<file path="config.mk">
export PLATFORM = ihp-sg13g2
export DESIGN_NAME = data_mem_arbiter
export DESIGN_NICKNAME = d
export VERILOG_FILES = /design/src/rtl/data_mem_arbiter.sv
export SDC_FILE = /design/constraint.sdc
export NUM_CORES = 1
export LEC_CHECK = 0
export ABC_AREA = 1
export BUFFER_PORTS_ARGS = -buffer_cell sg13g2_buf_2
export CAP_MARGIN = 15
export CELL_PAD_IN_SITES_DETAIL_PLACEMENT = 0
export CELL_PAD_IN_SITES_GLOBAL_PLACEMENT = 1
export CORE_ASPECT_RATIO = 0.75
export CORE_MARGIN = 35
export CORE_UTILIZATION = 38
export DETAILED_ROUTE_END_ITERATION = 8
export GPL_ROUTABILITY_DRIVEN = 1
export PLACE_DENSITY_LB_ADDON = 0.12
export SLEW_MARGIN = 10
export SYNTH_ARGS = -nofsm -noshare
export SYNTH_HDL_FRONTEND = slang
export SYNTH_SLANG_ARGS = --single-unit
</file>
<file path="constraint.sdc">
create_clock -name clk -period 1.5 [get_ports clk]
set_input_delay 0.15 -clock clk [delete_from_list [all_inputs] [get_ports clk]]
set_output_delay 0.15 -clock clk [all_outputs]
set_load 0.05 [all_outputs]
</file>
<file path="src/rtl/data_mem_arbiter.sv">
`default_nettype none
// ============================================================================
// data_mem_arbiter : round-robin arbiter for processor (P) and DMA (D) access
//                    to a single-port synchronous data memory
// Revision: 1.0
// ============================================================================
module data_mem_arbiter #(
  parameter int ADDR_W  = 12,
  parameter int DATA_W  = 16,
  parameter int MEM_LAT = 1
) (
  input  logic              clk,
  input  logic              rst_n,
  input  logic [15:0]       P_Addr,
  input  logic [DATA_W-1:0] P_WData,
  input  logic              P_Read,
  input  logic              P_Write,
  output logic [DATA_W-1:0] P_RData,
  output logic              P_Waitreq,
  input  logic [15:0]       D_Addr,
  input  logic [DATA_W-1:0] D_WData,
  input  logic              D_Read,
  input  logic              D_Write,
  output logic [DATA_W-1:0] D_RData,
  output logic              D_Waitreq,
  output logic [ADDR_W-1:0] MemAddr,
  output logic [DATA_W-1:0] MemWData,
  output logic              MemWren,
  input  logic [DATA_W-1:0] MemRData
);

  typedef enum logic [1:0] {
    S_IDLE   = 2'd0,
    S_ACCESS = 2'd1,
    S_RDWAIT = 2'd2,
    S_ACK    = 2'd3
  } state_t;

  localparam logic       C_GNT_P    = 1'b0;
  localparam logic       C_GNT_D    = 1'b1;
  localparam logic [1:0] C_LAT_INIT = 2'(MEM_LAT - 1);

  state_t              state_q, state_d;
  logic                grant_q, grant_d;
  logic                last_grant_q, last_grant_d;
  logic                op_wr_q, op_wr_d;
  logic [1:0]          lat_cnt_q, lat_cnt_d;
  logic [DATA_W-1:0]   rdata_q, rdata_d;
  logic [ADDR_W-1:0]   mem_addr_q, mem_addr_d;
  logic [DATA_W-1:0]   mem_wdata_q, mem_wdata_d;
  logic                mem_wren_q, mem_wren_d;

  logic w_p_req;
  logic w_d_req;
  logic w_win;
  logic w_unused_addr;

  assign w_p_req = P_Read | P_Write;
  assign w_d_req = D_Read | D_Write;
  // On a tie the port that did not win last time gets the slot.
  assign w_win   = (w_p_req && w_d_req) ? ~last_grant_q : w_d_req;
  assign w_unused_addr = ^{P_Addr[15:ADDR_W], D_Addr[15:ADDR_W]};

  always_comb begin
    state_d      = state_q;
    grant_d      = grant_q;
    last_grant_d = last_grant_q;
    op_wr_d      = op_wr_q;
    lat_cnt_d    = lat_cnt_q;
    rdata_d      = rdata_q;
    mem_addr_d   = mem_addr_q;
    mem_wdata_d  = mem_wdata_q;
    mem_wren_d   = 1'b0;
    case (state_q)
      S_IDLE: begin
        if (w_p_req || w_d_req) begin
          grant_d     = w_win;
          op_wr_d     = (w_win == C_GNT_D) ? D_Write : P_Write;
          mem_wren_d  = (w_win == C_GNT_D) ? D_Write : P_Write;
          mem_addr_d  = (w_win == C_GNT_D) ? D_Addr[ADDR_W-1:0] : P_Addr[ADDR_W-1:0];
          mem_wdata_d = (w_win == C_GNT_D) ? D_WData : P_WData;
          state_d     = S_ACCESS;
        end
      end
      S_ACCESS: begin
        if (op_wr_q) begin
          state_d = S_ACK;
        end else begin
          lat_cnt_d = C_LAT_INIT;
          state_d   = S_RDWAIT;
        end
      end
      S_RDWAIT: begin
        if (lat_cnt_q == 2'd0) begin
          rdata_d = MemRData;
          state_d = S_ACK;
        end else begin
          lat_cnt_d = lat_cnt_q - 2'd1;
        end
      end
      S_ACK: begin
        last_grant_d = grant_q;
        state_d      = S_IDLE;
      end
      default: state_d = S_IDLE;
    endcase
  end

  always_ff @(posedge clk or negedge rst_n) begin
    if (!rst_n) begin
      state_q      <= S_IDLE;
      grant_q      <= C_GNT_P;
      last_grant_q <= C_GNT_D;
      op_wr_q      <= 1'b0;
      lat_cnt_q    <= 2'd0;
      rdata_q      <= '0;
      mem_addr_q   <= '0;
      mem_wdata_q  <= '0;
      mem_wren_q   <= 1'b0;
    end else begin
      state_q      <= state_d;
      grant_q      <= grant_d;
      last_grant_q <= last_grant_d;
      op_wr_q      <= op_wr_d;
      lat_cnt_q    <= lat_cnt_d;
      rdata_q      <= rdata_d;
      mem_addr_q   <= mem_addr_d;
      mem_wdata_q  <= mem_wdata_d;
      mem_wren_q   <= mem_wren_d;
    end
  end

  assign P_Waitreq = w_p_req & ~((state_q == S_ACK) && (grant_q == C_GNT_P));
  assign D_Waitreq = w_d_req & ~((state_q == S_ACK) && (grant_q == C_GNT_D));
  assign P_RData   = rdata_q;
  assign D_RData   = rdata_q;
  assign MemAddr   = mem_addr_q;
  assign MemWData  = mem_wdata_q;
  assign MemWren   = mem_wren_q;

endmodule
`default_nettype wire

</file>
# --- After elaboration in Yosys (flattened, before gate mapping) ---
# Cells that the tools add are included.
word_totals:
  register_bits: 52
  in_bits: 86
  out_inout_bits: 63
  word_cells: 49
classes:
  addsub: 1
  n_eq_ne: 7
  n_mux: 13
  n_bitwise: 8
  reduce_logical: 11
op_table:
  columns: ["operator", "n"]
  rows:
  - ["two-way mux 16 bit", 1]
  - ["two-way mux 12 bit", 1]
  - ["two-way mux 2 bit", 4]
  - ["!= test 2 bit (second input constant)", 4]
  - ["one-hot mux 2 bit (4 select lines)", 1]
  - ["AND reduction 2 bit", 3]
  - ["two-way mux 1 bit", 5]
  - ["== test 2 bit (second input constant)", 2]
  - ["zero test 2 bit", 2]
  - ["inverter 1 bit", 4]
  - ["one-hot mux 2 bit (2 select lines)", 1]
  - ["logical AND 1 bit", 3]
  - ["AND reduction 3 bit", 1]
  - ["bitwise AND 1 bit", 2]
  - ["== test 2 x 1 -> 1 bit (second input constant)", 1]
  - ["OR 1 bit", 2]
  - ["nonzero test 2 bit", 1]
  - ["subtractor 2 x 1 -> 2 bit (second input constant)", 1]
  - ["logical OR 1 bit", 1]

# --- Depth between registers and ports, before layout ---
# Gate-level depths: netlist of run 1.
logic_depth:
  depth_word: 6
  depth_mapped: 9
  mapped_depth_nobuf: 8

# --- Worst setup path after synthesis of run 1 ---
# No wires, ideal clock.
synth_path:
  kind: "register -> register"
  startpoint: "register state_q[1]"
  endpoint: "register rdata_q[10], in the netlist D_RData[10]"
  arrival_ps: 686
  required_ps: 1379
  path_slack_ps: 693
  path_stages_with_launch: 6
  n_path_buf: 1
  period_less_slack_ps: 807
  cell_sequence: "dfrbpq_1 -> inv_2 -> nor2_2 -> nand2_2 -> buf_8 -> mux2_1"
synth_via:
  elab_chain_cells: 2
synth_rtl:
  columns: ["item", "line", "rtl"]
  rows:
  - ["start: declaration", "43", "state_t state_q, state_d;"]
  - ["start signal: assignment", "121", "state_q <= state_d;"]
  - ["== test 2 bit", "74", "case (state_q)"]
  - ["AND reduction 2 bit (no line)", null, null]
  - ["end signal: assignment", "126", "rdata_q <= rdata_d;"]
  - ["end: declaration", "48", "logic [DATA_W-1:0] rdata_q, rdata_d;"]
# No other way between the ends.
# A chain may end at the register's enable or synchronous reset.

# --- Final worst setup path of run 1 ---
layout_path:
  startpoint: "register last_grant_q"
  endpoint: "register mem_wdata_q[10], in the netlist MemWData[10]"
layout_via:
  elab_chain_cells: 3
layout_rtl:
  columns: ["item", "line", "rtl"]
  rows:
  - ["start: declaration", "45", "logic last_grant_q, last_grant_d;"]
  - ["start signal: assignment", "123", "last_grant_q <= last_grant_d;"]
  - ["inverter 1 bit", "61", "assign w_win = (w_p_req && w_d_req) ? ~last_grant_q : w_d_req;"]
  - ["two-way mux 1 bit", "61", null]
  - ["two-way mux 16 bit", "81", "mem_wdata_d = (w_win == C_GNT_D) ? D_WData : P_WData;"]
  - ["end signal: assignment", "128", "mem_wdata_q <= mem_wdata_d;"]
  - ["end: declaration", "50", "logic [DATA_W-1:0] mem_wdata_q, mem_wdata_d;"]
# No other way between the ends.

==> flow_summary.toml, run 1 <==
[timing]
fmax_ghz = 0.958
slew_headroom_pct = 90.6
tightest_slew_ns = 0.235
clock_skew_ns = 0.00612
rsz0062_at_grt = "no"
finalMaxSlewViolations = 0
setup_ws_ns = 0.456
setup_viol_count_final = 0
hold_violations = 0
fin_crit_ns = 1.04
min_period_over_period_pct = 69.6
fin_setup_tns_ns = 0
drv_fanout = 0

[critical_path]
worstPathCellList = "inv_2, nor2b_1, nor2b_2, buf_8, buf_1, nand2b_1, nand3_1, nand2_1"
worstPathRequired_ns = 1.61
critical_path_class = "flop to flop"
startpoint_type = "flop"
crit_start = "last_grant_q$_DFFE_PN1P_"
worst-r2r-cell-count = 8
cp_top_family = "simple AND/OR/NAND/NOR gates"
r2r_slack_ns = 0.46
crit_end = "MemWData[10]$_DFFE_PN0P_"
slowest_stage = "dfrbpq_1"
cp_max_fo = 8
crit_path_end_kind = "flop"
rr_startpoint = "last_grant_q$_DFFE_PN1P_"
path_buf_inv = 3
cp.depth = 8
critPathArrivalTime_ns = 1.16
max_stage_delay_ns = 0.19
worstReg2RegEnd = "MemWData[10]$_DFFE_PN0P_"

[place]
placement.io_buffers = 140
place_ws_ns = 0.370
routabilityCongestion = 0.557
dp_hpwl_um = 11800

[route]
drt-total-wl_um = 13600
drcViolationCount = 0
metal3_length_um = 6020
drt_first_pass_iters = 4
wl_metal4_um = 47
vias_per_cell = 4.98
avgRoutedWirePerCell_um = 30.7
drt_iter0_markers = 78
vias = 2207
metal2_length_um = 7530
final_antenna_net_count = 0

[global_routing]
antenna_found_initial = 0
grt_pass1_wl_um = 18900
grt_use_total_pct = 5.34
grt_max_degree = 9
grt_pass1_vias = 2455
grt.overflow.total = 0

[yosys]
ys_seq_area_share_pct = 53.3
synth-seq-cells = 52
yosysWarnings = 1
syn_nets = 372
synth_cell_types = 21
syn_inst = 286
avgSynthCellArea_sq_um = 16.7
syn_area_sq_um = 4780

[die]
tapCellCount = 0
die_width_um = 199
ios = 149
initial_core_util_pct = 40.8
dieArea_sq_um = 33300
coreArea_sq_um = 11700
rows = 24
die_h_um = 167

[power]
powerDensity_nw_per_um2 = 1120
power_leakage_nw = 378
swShare_pct = 40.7
power.internal_mw = 4.07
p_sw_mw = 2.79
power_frac_comb_pct = 48.0
clkPwrFrac_pct = 7.8
ir_drop_v = 0.0265
pwr-share-seq_pct = 44.3

[job]
cap_violations = 0

[final_layout]
syn2layout_area_growth_pct = 28.7
fillers = 706
fin_nets = 527
antenna_cells = 0
finalCoreUtilization_pct = 52.5
drive_above_1_share_pct = 39.7

[clocking]
post-cts-setup-buffer-count = 0
clock-sinks = 52
cts_tree = "built"
path_clk_slew_ns = 0.05
clkLatencyLatePin_ns = 0.23
htreeDepth = 3
cts-root-buf = "buf_4"
cts_hold_repair.buffers = 0
cts.path.max_buffers = 2
numCtsBuffers = 9
cts_resized = 0

[status]
status = "finished, final reports clean"

[min_path]
holdPathStages = 2
hp-class = "primary input to flop"
## registers in the layout, summed over array words and instances (netlist names)
name / count
last_grant_q: 1
grant_q: 1
MemWren: 1
state_q: 2
MemWData: 16
op_wr_q: 1
MemAddr: 12
D_RData: 16
lat_cnt_q: 2
## metrics by stage
| stage | cell area (sq um) | hold WS, ns | total power, mW | cells |
|---|---|---|---|---|
| floorplan | 4780 | 0.246 | 5.47 | 286 |
| global placement | 5990 | 0.261 | 6.42 | 430 |
| detailed placement | 5990 | 0.260 | 6.44 | 430 |
| CTS | 6150 | 0.0884 | 6.97 | 443 |
| global route | 6150 | 0.0710 | 7.23 | 443 |
| finish | 6150 | 0.107 | 6.86 | 443 |
## routing by layer
layer / global-route usage [%] / part of all wire [%] / vias up
Metal1: - / - / 1240
Metal2: 12.7 / 55 / 960
Metal3: 9.01 / 44 / 7
Metal4: 0 / 0.35 / 0
Metal5: 0 / 0 / -
## cell type report
cell class	count	area [sq um]	share of cell area, %
flip-flops and latches	52	2550	41.5
repair buffers	172	1520	24.8
inverters	12	78.0	1.27
multi-input cells	194	1840	30.0
clock inverters	4	21.8	0.354
clock buffers	9	131	2.13
## power groups by stage
stage | combinational, mW | clock, mW | sequential, mW
2_1_floorplan | 1.49 | 0 | 3.98
3_3_place_gp | 3.36 | 0 | 3.05
3_5_place_dp | 3.38 | 0 | 3.06
4_1_cts | 3.37 | 0.553 | 3.05
5_1_grt | 3.54 | 0.598 | 3.09
6_report | 3.29 | 0.532 | 3.03
## cell families (layout without fill, tap and decap cells)
family / Yosys count / after routing / share of synthesized area (%)
and+or+nand+nor: 172 / 172 / 31.4
buffers and inverters: 40 / 197 / 8.05
muxes: 16 / 16 / 6.08
AOI/OAI and AO/OA: 6 / 6 / 1.14
DFF: 52 / 52 / 53.3
## placed cells by master, fill, tap and decap left out
master | Yosys | routed
buf_2 | 4 | 143
nand2_1 | 63 | 63
dfrbpq_1 | 52 | 52
nand2b_1 | 46 | 46
nand3_1 | 29 | 29
buf_1 | 17 | 28
mux2_1 | 16 | 16
inv_1 | 7 | 11
nor2_1 | 10 | 10
nand2b_2 | 10 | 10
buf_4 | 2 | 9
a21oi_1 | 4 | 4
inv_2 | 4 | 4
nand2_2 | 4 | 4
nor2b_1 | 4 | 4
nor2_2 | 3 | 3
o21ai_1 | 2 | 2
nor3_1 | 2 | 2
nor2b_2 | 1 | 1
inv_4 | 1 | 1
buf_8 | 5 | 1
## synth_stat cells
cell type  count  share of area, %
mux2_1        16               6.1
inv_2          4              0.61
nor2_1        10               1.5
a21oi_1        4              0.76
inv_1          7              0.80
nand3_1       29               5.5
buf_8          5               2.5
inv_4          1              0.23
dfrbpq_1      52                53
nor3_1         2              0.38
o21ai_1        2              0.38
nor2b_2        1              0.27
nand2_1       63               9.6
nor2b_1        4              0.76
buf_4          2              0.61
buf_2          4              0.76
nand2b_1      46               8.7
nand2_2        4              0.91
buf_1         17               2.6
nor2_2         3              0.68
nand2b_2      10               3.0
## how the worst min path moves through the flow
stage | from | end
after floorplan | rst_n | D_RData[0]$_DFFE_PN0P_
after detailed placement | lat_cnt_q[1]$_DFFE_PN0P_ | lat_cnt_q[1]$_DFFE_PN0P_
after global placement | lat_cnt_q[1]$_DFFE_PN0P_ | lat_cnt_q[1]$_DFFE_PN0P_
after CTS | MemRData[0] | D_RData[0]$_DFFE_PN0P_
after global routing | MemRData[4] | D_RData[4]$_DFFE_PN0P_
final | MemRData[0] | D_RData[0]$_DFFE_PN0P_
Power figures use the tool's default switching activity.
==> inputs of run 2 (changes only) <==
CORE_UTILIZATION = 35   (was 38)
clock period = 1 ns   (was 1.5 ns; I/O delays follow)
==> flow_summary.toml, run 2 (synthesis gave the netlist of run 1 again) <==
[critical_path]
rr_startpoint = "state_q[1]$_DFFE_PN0P_"
critPathArrivalTime_ns = 1.06
worstPathRequired_ns = 1.12
crit_path_end_kind = "flop"
crit_end = "op_wr_q$_DFFE_PN0P_"
crit_start = "state_q[1]$_DFFE_PN0P_"
cp_max_fo = 5
worst-r2r-cell-count = 6
startpoint_type = "flop"
critical_path_class = "flop to flop"
r2r_slack_ns = 0.06
worstReg2RegEnd = "op_wr_q$_DFFE_PN0P_"

[clocking]
cts_tree = "built"
clock-sinks = 52
clkLatencyLatePin_ns = 0.23
path_clk_slew_ns = 0.05
htreeDepth = 3
cts_hold_repair.buffers = 0
numCtsBuffers = 9
cts.path.max_buffers = 2
cts-root-buf = "buf_4"

[power]
power_frac_comb_pct = 49.0
ir_drop_v = 0.0266
powerDensity_nw_per_um2 = 1660
power_leakage_nw = 459
pwr-share-seq_pct = 43.4
swShare_pct = 40.1
clkPwrFrac_pct = 7.6
power.internal_mw = 6.30
p_sw_mw = 4.21
power.total_mw = 10.5

[route]
avgRoutedWirePerCell_um = 30.6
drcViolationCount = 0
drt-total-wl_um = 13600
final_antenna_net_count = 0
vias_per_cell = 4.97
drt_iter0_markers = 57
vias = 2217
drt_first_pass_iters = 4

[timing]
whs_ns = 0.0531
setup_ws_ns = 0.0639
rsz0062_at_grt = "yes"
fmax_ghz = 1.07
fin_crit_ns = 0.936
setup_viol_count_final = 0
fin_setup_tns_ns = 0
clock_skew_ns = 0.00417
min_period_over_period_pct = 93.6
drv_fanout = 0
tightest_slew_ns = 0.236
slew_headroom_pct = 90.6
hold_violations = 0
finalMaxSlewViolations = 0

[die]
dieArea_sq_um = 35100
die_h_um = 171
initial_core_util_pct = 36.2
tapCellCount = 0
rows = 26
die_width_um = 205
ios = 149
coreArea_sq_um = 13200

[place]
place_ws_ns = 0.0431
routabilityCongestion = 0.536
placement.io_buffers = 140
dp_hpwl_um = 11700

[global_routing]
grt_max_degree = 9
grt_pass1_wl_um = 18800
grt.overflow.total = 0
grt_pass1_vias = 2488
grt_use_total_pct = 5.07
antenna_found_initial = 0

[final_layout]
drive_above_1_share_pct = 43.9
multi_input_area_sq_um = 1850
layout_commonest_cell = "buf_2"
fillers = 848
fin_nets = 530
final-seq-area_sq_um = 2550
antenna_cells = 0
layout_common_cells = "146 x buf_2, 62 x nand2_1, 51 x dfrbpq_1"
syn2layout_area_growth_pct = 32.4

[status]
status = "finished, final reports clean"

[job]
cap_violations = 0

[min_path]
hp-class = "primary input to flop"
-- run 2: cell count changes in the layout (fill, tap and decap cells not counted) --
cell | previous run | this run
buf_8 | 1 | 5
dfrbpq_2 | 0 | 1
buf_2 | 143 | 146
nand2_2 | 4 | 5
buf_1 | 28 | 13
dfrbpq_1 | 52 | 51
buf_4 | 9 | 20
nand2_1 | 63 | 62
-- run 2: metal layers --
| layer | track usage [%] | vias up | routed length, um |
|---|---|---|---|
| Metal1 | - | 1249 | - |
| Metal2 | 12.5 | 964 | 7820 |
| Metal3 | 8.25 | 4 | 5820 |
| Metal4 | 0 | 0 | 5 |
| Metal5 | 0 | - | 0 |
-- run 2: worst max-delay path, cell delays in order, from the launching register on --
cell	delay (ns)
dfrbpq_1	0.22
nor2_2	0.09
nand2_2	0.11
buf_1	0.10
buf_1	0.11
nor3_1	0.14
nor2b_1	0.05
-- run 2: worst min path at each step --
stage	startpoint	to	slack, ns	cells past startpoint
global placement	lat_cnt_q[1]$_DFFE_PN0P_	lat_cnt_q[1]$_DFFE_PN0P_	0.26	2
finish	MemRData[9]	D_RData[9]$_DFFE_PN0P_	0.05	2
detailed placement	lat_cnt_q[1]$_DFFE_PN0P_	lat_cnt_q[1]$_DFFE_PN0P_	0.26	2
floorplan	rst_n	D_RData[0]$_DFFE_PN0P_	0.20	0
CTS	MemRData[9]	D_RData[9]$_DFFE_PN0P_	0.04	2
global route	MemRData[9]	D_RData[9]$_DFFE_PN0P_	0.02	2
-- run 2: final cells by class --
type	count	area share, %
Multi-Input combinational cell	194	29.2
Timing Repair Buffer	175	26.8
Clock inverter	4	0.344
Clock buffer	9	2.07
Sequential cell	52	40.3
Inverter	12	1.23
-- run 2: stage by stage --
step           std cells  cell area, sq um  utilization, %
6_report             446              6320            47.9
5_1_grt              446              6320            47.9
4_1_cts              444              6290            47.6
3_5_place_dp         431              6130            46.4
3_3_place_gp         431              6130            46.4
2_1_floorplan        286              4780               -
-- run 2: power groups by stage --
| stage | Combinational [mW] | Sequential (mW) | Clock (mW) |
|---|---|---|---|
| floorplan | 2.24 | 5.97 | 0 |
| global placement | 5.25 | 4.58 | 0 |
| detailed placement | 5.25 | 4.60 | 0 |
| CTS | 5.26 | 4.57 | 0.840 |
| global route | 5.54 | 4.65 | 0.911 |
| finish | 5.15 | 4.56 | 0.799 |
-- run 2: repair_timing --
action / CTS / global route
endpoints found under the hold margin: 0 / 0
resized for setup: 1 / 4
setup endpoints to repair: 1 / 4
setup buffers: 0 / 2
pin swaps: 0 / 1
==> inputs of run 3 (changes only) <==
REMOVE_ABC_BUFFERS = 1   (was unset)
==> flow_summary.toml, run 3 (synthesis gave the netlist of run 1 again) <==
[route]
metal2_length_um = 7660
drcViolationCount = 0
metal3_length_um = 5920
drt_iter0_markers = 68
drt-total-wl_um = 13600
drt_first_pass_iters = 3
vias = 2225
wl_metal4_um = 26
avgRoutedWirePerCell_um = 30.3
vias_per_cell = 4.96
final_antenna_net_count = 0

[critical_path]
path_buf_inv = 2
critical_path_class = "flop to flop"
startpoint_type = "flop"
cp_top_family = "simple AND/OR/NAND/NOR gates"
max_stage_delay_ns = 0.21
worstPathCellList = "nor2_2, nand2_2, inv_4, buf_1, nand3_1, nand2_1"
critPathArrivalTime_ns = 1.04
worstPathRequired_ns = 1.11
slowest_stage = "dfrbpq_1"
crit_path_end_kind = "flop"
cp_max_fo = 5

[clocking]
path_clk_slew_ns = 0.05
cts_tree = "built"
cts_resized = 0
cts_hold_repair.buffers = 0
numCtsBuffers = 9
clkLatencyLatePin_ns = 0.23
htreeDepth = 3
cts-root-buf = "buf_4"
post-cts-setup-buffer-count = 0
cts.path.max_buffers = 2
clock-sinks = 52

[timing]
whs_ns = 0.0540
hold_violations = 0
drv_fanout = 0
rsz0062_at_grt = "no"
tightest_slew_ns = 0.235
slew_headroom_pct = 90.6
min_period_over_period_pct = 93.1
finalMaxSlewViolations = 0
clock_skew_ns = 0.00353
fmax_ghz = 1.07
fin_crit_ns = 0.931
setup_viol_count_final = 0

[die]
die_width_um = 205
tapCellCount = 0
rows = 26
ios = 149
die_h_um = 171
dieArea_sq_um = 35100
initial_core_util_pct = 36.2
coreArea_sq_um = 13200

[global_routing]
grt_pass1_vias = 2489
antenna_found_initial = 0
grt_max_degree = 9
grt.overflow.total = 0
grt_use_total_pct = 5.11
grt_pass1_wl_um = 18900

[job]
cap_violations = 0

[power]
p_sw_mw = 4.21
pwr-share-seq_pct = 43.4
power.internal_mw = 6.30
ir_drop_v = 0.0210
swShare_pct = 40.1
power_frac_comb_pct = 49.3
power_leakage_nw = 463
powerDensity_nw_per_um2 = 1660
clkPwrFrac_pct = 7.3

[final_layout]
fillers = 826
layout_common_cells = "146 x buf_2, 63 x nand2_1, 51 x dfrbpq_1"
antenna_cells = 0
layout_commonest_cell = "buf_2"
fin_nets = 533
final-seq-area_sq_um = 2550
multi_input_area_sq_um = 1840
design_area_sq_um = 6320
syn2layout_area_growth_pct = 32.4
finalCoreUtilization_pct = 47.9
drive_above_1_share_pct = 42.5

[place]
placement.io_buffers = 140
dp_hpwl_um = 11900
dpl-instance-area_sq_um = 6160
routabilityCongestion = 0.544

[status]
status = "finished, final reports clean"

[min_path]
hp-class = "primary input to flop"
==> run 3: cell count changes in the layout (fill, tap and decap cells not counted) <==
cell     previous run  this run
buf_1              13        20
buf_4              20        15
buf_8               5         6
nand2_1            62        63
nand2_2             5         4
==> run 3: worst paths after layout <==
check / from / endpoint / slack, ns / cells past startpoint
setup / recovery: state_q[1]$_DFFE_PN0P_ / MemWData[9]$_DFFE_PN0P_ / 0.07 / 6
hold / removal: MemRData[12] / D_RData[12]$_DFFE_PN0P_ / 0.05 / 2
setup reg to reg: state_q[1]$_DFFE_PN0P_ / MemWData[9]$_DFFE_PN0P_ / 0.07 / 6
hold reg to reg: lat_cnt_q[1]$_DFFE_PN0P_ / lat_cnt_q[1]$_DFFE_PN0P_ / 0.27 / 2
max in group asynchronous: rst_n / MemWData[6]$_DFFE_PN0P_ / 0.57 / 2
min in group asynchronous: rst_n / lat_cnt_q[1]$_DFFE_PN0P_ / 0.12 / 1
==> run 3: layout make-up <==
cell class,instances,share of cell area (%)
Clock buffer,9,2.07
Clock inverter,4,0.344
Inverter,12,1.23
Multi-Input combinational cell,194,29.2
Sequential cell,52,40.3
Timing Repair Buffer,178,26.9
==> run 3: power groups by stage <==
stage	sequential [mW]	combinational, mW	clock [mW]
after floorplan	6.52	1.35	0
after global placement	4.59	5.26	0
after detailed placement	4.61	5.30	0
after CTS	4.58	5.31	0.809
after global routing	4.64	5.59	0.884
final	4.56	5.18	0.771
==> run 3: routing by layer <==
layer / part of all wire, % / global-route usage, % / up-vias
Metal2: 56 / 12.7 / 966
Metal4: 0.19 / 0 / 0
Metal1: - / - / 1257
Metal3: 44 / 8.21 / 2
Metal5: 0 / 0 / -
==> run 3: worst reg2reg max path, delay by kind of cell, from the launching register on <==
| kind | cells | stage delay, ns |
|---|---|---|
| DFF | 1 | 0.21 |
| buffers and inverters | 2 | 0.20 |
| and+or+nand+nor | 4 | 0.40 |
==> run 3: metrics by stage <==
stage | total power, mW | setup TNS, ns | setup slack [ns] | cells
floorplan | 7.87 | -0.369 | -0.0276 | 258
global placement | 9.85 | 0 | 0.0708 | 436
detailed placement | 9.90 | 0 | 0.0464 | 436
CTS | 10.7 | 0 | 0.00652 | 449
global route | 11.1 | 0 | 0.00129 | 449
finish | 10.5 | 0 | 0.0689 | 449
